### src/rtl/pipe_pkg.sv
// ----------------------------------------------------------------------------
// pipe_pkg
//   Shared definitions for the pipeline skid register:
//     state_t     - occupancy state; the encoding equals the entry count, so
//                   the occupancy port is driven straight from the state.
//     DEF_DATA_W  - default payload width (instr, pc, pc8 packed).
//     DEF_CNT_W   - default stall-counter width.
//     NOP         - instruction word presented downstream while no payload
//                   is live.
// ----------------------------------------------------------------------------
package pipe_pkg;

    typedef enum logic [1:0] {
        EMPTY = 2'd0,   // no live entry
        ONE   = 2'd1,   // main entry live
        FULL  = 2'd2    // main and skid entries live
    } state_t;

    localparam int DEF_DATA_W = 96;
    localparam int DEF_CNT_W  = 16;

    localparam logic [31:0] NOP = 32'h0000_0000;

endpackage

### src/rtl/perf_sat_counter.sv
// ----------------------------------------------------------------------------
// perf_sat_counter
//   Saturating event counter. Counts cycles with inc=1 and sticks at the
//   all-ones value instead of wrapping.
//   Ports:
//     clk   - clock, rising edge
//     reset - asynchronous, active-low reset (clears the count)
//     inc   - count this cycle
//     cnt   - current count, W bits
// ----------------------------------------------------------------------------
module perf_sat_counter #(
    parameter int W = 16
) (
    input  logic         clk,
    input  logic         reset,
    input  logic         inc,
    output logic [W-1:0] cnt
);

    localparam logic [W-1:0] MAX = {W{1'b1}};

    always_ff @(posedge clk or negedge reset) begin
        if (!reset) begin
            cnt <= '0;
        end else if (inc && (cnt != MAX)) begin
            cnt <= cnt + W'(1);
        end
    end

endmodule

### src/rtl/pipe_skid_reg.sv
// ----------------------------------------------------------------------------
// pipe_skid_reg
//   Two-entry pipeline register (main M + skid S) with valid/ready handshakes
//   on both sides. in_ready is registered, so out_ready never reaches it
//   combinationally; the skid entry absorbs the one payload that can arrive
//   in the cycle back-pressure appears. Full throughput at out_ready=1,
//   one-cycle latency from accept to out_valid.
//   Ports:
//     clk       - clock, rising edge
//     reset     - asynchronous, active-low reset
//     in_valid  - upstream offers in_data
//     in_data   - upstream payload, DATA_W bits
//     in_ready  - block accepts a payload this cycle (registered)
//     out_valid - out_data holds a live payload
//     out_data  - payload to downstream (NOP/zero when idle if ZERO_BUBBLE)
//     out_ready - downstream consumes the payload
//     flush     - kill every held payload; a same-cycle accept is dropped
//     occupancy - live entries, 0..2
//     stall_cnt - saturating count of cycles with out_valid & !out_ready
// ----------------------------------------------------------------------------
module pipe_skid_reg
    import pipe_pkg::*;
#(
    parameter int DATA_W      = DEF_DATA_W,
    parameter int CNT_W       = DEF_CNT_W,
    parameter bit ZERO_BUBBLE = 1'b1
) (
    input  logic              clk,
    input  logic              reset,
    input  logic              in_valid,
    input  logic [DATA_W-1:0] in_data,
    output logic              in_ready,
    output logic              out_valid,
    output logic [DATA_W-1:0] out_data,
    input  logic              out_ready,
    input  logic              flush,
    output logic [1:0]        occupancy,
    output logic [CNT_W-1:0]  stall_cnt
);

    localparam logic [DATA_W-1:0] BUBBLE = DATA_W'(NOP);

    state_t            state, nxt_state;
    logic [DATA_W-1:0] m_data, nxt_m_data;
    logic [DATA_W-1:0] s_data, nxt_s_data;
    logic              rdy_q, nxt_rdy;
    logic              m_valid, s_valid;
    logic              accept, take;

    // Valid bits follow directly from the state: M is live in ONE/FULL,
    // S only in FULL.
    assign m_valid = (state != EMPTY);
    assign s_valid = (state == FULL);

    assign in_ready  = rdy_q;
    assign out_valid = m_valid;
    assign out_data  = (ZERO_BUBBLE && !m_valid) ? BUBBLE : m_data;
    assign occupancy = state;

    assign accept = in_valid & rdy_q;
    assign take   = m_valid & out_ready;

    // ------------------------------------------------------------------
    // State register
    // ------------------------------------------------------------------
    always_ff @(posedge clk or negedge reset) begin
        if (!reset) begin
            state  <= EMPTY;
            m_data <= '0;
            s_data <= '0;
            rdy_q  <= 1'b1;
        end else begin
            state  <= nxt_state;
            m_data <= nxt_m_data;
            s_data <= nxt_s_data;
            rdy_q  <= nxt_rdy;
        end
    end

    // ------------------------------------------------------------------
    // Next state. In FULL rdy_q is 0, so accept is already masked and
    // in_valid cannot disturb the held pair.
    // ------------------------------------------------------------------
    always_comb begin
        nxt_state  = state;
        nxt_m_data = m_data;
        nxt_s_data = s_data;

        unique case (state)
            EMPTY: begin
                if (accept) begin
                    nxt_m_data = in_data;
                    nxt_state  = ONE;
                end
            end
            ONE: begin
                if (accept && take) begin
                    nxt_m_data = in_data;
                end else if (accept) begin
                    nxt_s_data = in_data;
                    nxt_state  = FULL;
                end else if (take) begin
                    nxt_state  = EMPTY;
                end
            end
            FULL: begin
                if (take) begin
                    nxt_m_data = s_data;
                    nxt_state  = ONE;
                end
            end
            default: begin
                nxt_state = EMPTY;
            end
        endcase

        // Flush wins over everything above; a take in the same cycle has
        // already been seen downstream, so it still counts as delivered.
        if (flush) begin
            nxt_state  = EMPTY;
            nxt_m_data = '0;
            nxt_s_data = '0;
        end

        // Ready for the next cycle is a function of the next state only,
        // which keeps out_ready off the combinational in_ready path.
        nxt_rdy = (nxt_state != FULL);
    end

    // ------------------------------------------------------------------
    // Back-pressure counter: independent of flush, cleared only by reset.
    // ------------------------------------------------------------------
    perf_sat_counter #(
        .W (CNT_W)
    ) u_stall_cnt (
        .clk   (clk),
        .reset (reset),
        .inc   (m_valid & ~out_ready),
        .cnt   (stall_cnt)
    );

    // s_valid only documents the skid entry; keep it referenced.
    logic unused_ok;
    assign unused_ok = s_valid;

endmodule

### config.mk
export PLATFORM = ihp-sg13g2
export DESIGN_NAME = pipe_skid_reg
export DESIGN_NICKNAME = d
export VERILOG_FILES = /design/src/rtl/pipe_pkg.sv /design/src/rtl/perf_sat_counter.sv /design/src/rtl/pipe_skid_reg.sv
export SDC_FILE = /design/constraint.sdc
export NUM_CORES = 1
export LEC_CHECK = 0
export ABC_AREA = 1
export BUFFER_PORTS_ARGS = -buffer_cell sg13g2_buf_2
export CELL_PAD_IN_SITES_DETAIL_PLACEMENT = 0
export CELL_PAD_IN_SITES_GLOBAL_PLACEMENT = 1
export CORE_ASPECT_RATIO = 1.4
export CORE_MARGIN = 22
export CORE_UTILIZATION = 31
export CTS_CLUSTER_DIAMETER = 40
export DETAILED_ROUTE_END_ITERATION = 16
export PLACE_DENSITY = 0.73
export SLEW_MARGIN = 20
export SYNTH_ARGS = -nofsm -noshare
export SYNTH_HDL_FRONTEND = slang
export SYNTH_SLANG_ARGS = --single-unit
export TNS_END_PERCENT = 20
### constraint.sdc
create_clock -name clk -period 2.35 [get_ports clk]
set_input_delay 0.3525 -clock clk [delete_from_list [all_inputs] [get_ports clk]]
set_output_delay 0.3525 -clock clk [all_outputs]
set_load 0.02 [all_outputs]
==> flow_summary.json <==
{
  "ys_seq_area_share_pct": 55.58,
  "antenna_left": 0,
  "drive_above_1_share_pct": 18.24,
  "hold_class": "in -> reg",
  "start_util_pct": 31.29,
  "drv_fanout": 0,
  "cts_tree": "built",
  "cts_max_level": 3,
  "cts_root_buffer": "buf_16",
  "rsz0062_at_grt": "no",
  "fin_worst_skew_ns": 0.004060,
  "insertion_delay_ns": 0.26,
  "final_hold_viol_count": 0,
  "pwr-share-clk_pct": 45.1,
  "cts.sinks": 211,
  "worstPathRequired_ns": 2.00,
  "critical_path_arrival_ns": 1.73,
  "start_kind": "flip-flop",
  "drt-total-wl_um": 44020,
  "placed_cell_area_mm2": 0.02113,
  "clock_path_buffers": 3,
  "clk_transition_reported_paths_ns": 0.02,
  "power_leakage_uw": 2.353,
  "port_buffers": 216,
  "netlist_top_cells_area": "dfrbpq_1 56%, o21ai_1 13%, nand2_1 9.4%",
  "post-cts-setup-buffers": 0,
  "synth-seq-cells": 211,
  "post-route-cell-area_mm2": 0.02375,
  "dp_slack_ns": 0.3063,
  "track_usage_pct": 6.916,
  "comb_power_share_pct": 6.7,
  "worstMarginPinSlew_ns": 0.5258,
  "synth.distinct_cells": 22,
  "synth_top_area_share_pct": 55.58,
  "drv_cap": 0,
  "wl_metal3_um": 19450,
  "switching_power_uw": 1876,
  "ios": 217,
  "setup-tns-final_ns": 0,
  "avgSynthCellArea_um2": 14.50,
  "endpoint_kind": "output port",
  "regToRegSetupSlack_ns": 0.32,
  "num-fill-cells": 3834,
  "cts_buffers": 45,
  "drc": 0,
  "tap_cells": 0,
  "seq_area_mm2": 0.01034,
  "grt_pass1_vias": 9519,
  "wl_metal2_um": 23900,
  "grt_pass1_wl_um": 66540,
  "fin_crit_ns": 2.083,
  "wl_per_cell_um": 26.58,
  "drt_iter0_markers": 430,
  "syn_inst": 1283,
  "report.final.slew_viol_count": 0,
  "post_cts_resized": 0,
  "outcome": "completed",
  "path_class": "reg -> out",
  "vdd_drop_max_uv": 12460,
  "vias": 9020,
  "post_layout_nonfiller_instances": 1656,
  "p_sw_share_pct": 17.57,
  "core_area_mm2": 0.05943,
  "die_w_um": 251.0,
  "power_density_mw_per_mm2": 449.6,
  "layout.nets": 1732,
  "min_period_over_period_pct": 88.62,
  "multi_input_area_mm2": 0.006381,
  "grt_max_degree": 9,
  "power_uw": 10680,
  "yosys.area.top_type": "dfrbpq_1",
  "antenna_found_initial": 0,
  "max_freq_mhz": 480.2,
  "grt_overflow": 0,
  "synth_area_mm2": 0.01860,
  "wl_metal4_um": 670,
  "placedCellCount": 1584,
  "ys_warn_count": 1,
  "routed.top_layer": "Metal4",
  "cp_max_fo": 8,
  "worst_slack_ns": 0.2673,
  "rows": 76,
  "setup_viol": 0,
  "globalplace.congestion": 0.5275,
  "internal_power_uw": 8802,
  "drt_pass1_iterations": 5,
  "layout-area-overhead-vs-synth_pct": 27.73,
  "synth.net_count": 1384,
  "slew-limit-headroom_pct": 79.03,
  "dieArea_mm2": 0.08379,
  "chipHeight_um": 333.8,
  "dp_hpwl_um": 35300,
  "diodes": 0,
  "ctsHoldBuffers": 0,
  "seq_power_share_pct": 48.3,
  "drt-vias-per-instance": 5.447
}
[Yosys cell counts (all sizes together)]
library cell,n
o21ai,275
nand2,251
inv,217
dfrbpq,211
nor2,129
buf,85
nand3,82
a21oi,16
nor3,7
xor2,3
nand4,2
and2,1
nand3b,1
nor2b,1
nor4,1
xnor2,1
[power by group through the flow]
stage | Combinational (µW) | Clock, µW | Sequential (µW)
floorplan | 359 | 0 | 5200
global placement | 715 | 0 | 5190
detailed placement | 721 | 0 | 5190
CTS | 726 | 4850 | 5160
global route | 804 | 4990 | 5170
finish | 712 | 4810 | 5160
[cell families after synthesis]
| kind of cell | after synthesis | share of synthesized area, % |
|---|---|---|
| DFF | 211 | 55.58 |
| and+or+nand+nor | 475 | 19.80 |
| xor gates and xnor gates | 4 | 0.3122 |
| buffers and inverters | 302 | 10.11 |
| AOI/OAI and AO/OA | 291 | 14.20 |
[sequential cells by signal (all words and copies together) (netlist names)]
| signal | flops |
|---|---|
| s_data | 96 |
| m_data | 96 |
| in_ready | 1 |
| occupancy | 2 |
| u_stall_cnt.cnt | 16 |
[cell type report]
class,instances,area share (%)
Inverter,217,4.972
Multi-Input combinational cell,770,26.86
Sequential cell,211,43.52
Clock buffer,59,10.62
Timing Repair Buffer,386,13.61
Clock inverter,13,0.4125
[per-stage QoR]
step	utilization [%]	hold slack, ns
6_report	39.97	0.2614
3_3_place_gp	35.56	0.2791
2_1_floorplan	-	0.2688
5_1_grt	39.97	0.2218
3_5_place_dp	35.56	0.2816
4_1_cts	39.97	0.2023
[path summary, 6_finish.rpt]
path,startpoint,end,cells after the start
setup / recovery,occupancy[1],out_data[57],7
hold / removal,in_data[51],s_data[51],3
setup reg to reg,u_stall_cnt.cnt[0],u_stall_cnt.cnt[4],11
hold reg to reg,s_data[73],s_data[73],2
max in group asynchronous,reset,m_data[18],4
min in group asynchronous,reset,s_data[48],2
[critical path, cell delays in order, from the launching register on]
cell      delay [ns]
dfrbpq_1        0.22
nor2_1          0.26
buf_1           0.22
buf_1           0.21
buf_1           0.21
buf_1           0.17
nor2_1          0.06
buf_2           0.11
[metal layers]
| layer | vias up | global-route usage (%) |
|---|---|---|
| Metal1 | 4919 | - |
| Metal2 | 4003 | 17.27 |
| Metal5 | - | 0 |
| Metal4 | 0 | 0.04138 |
| Metal3 | 98 | 10.97 |
[cell usage in the layout, fill, tap and decap left out, drive strengths merged]
cell / netlist / final
xor2: 3 / 3
a21oi: 16 / 16
o21ai: 275 / 275
nand3: 82 / 82
xnor2: 1 / 1
buf: 85 / 445
nand3b: 1 / 1
and2: 1 / 1
nand2: 251 / 251
inv: 217 / 230
nor2b: 1 / 1
dfrbpq: 211 / 211
nor3: 7 / 7
nand4: 2 / 2
nor2: 129 / 129
nor4: 1 / 1
Power figures use the tool's default switching activity.
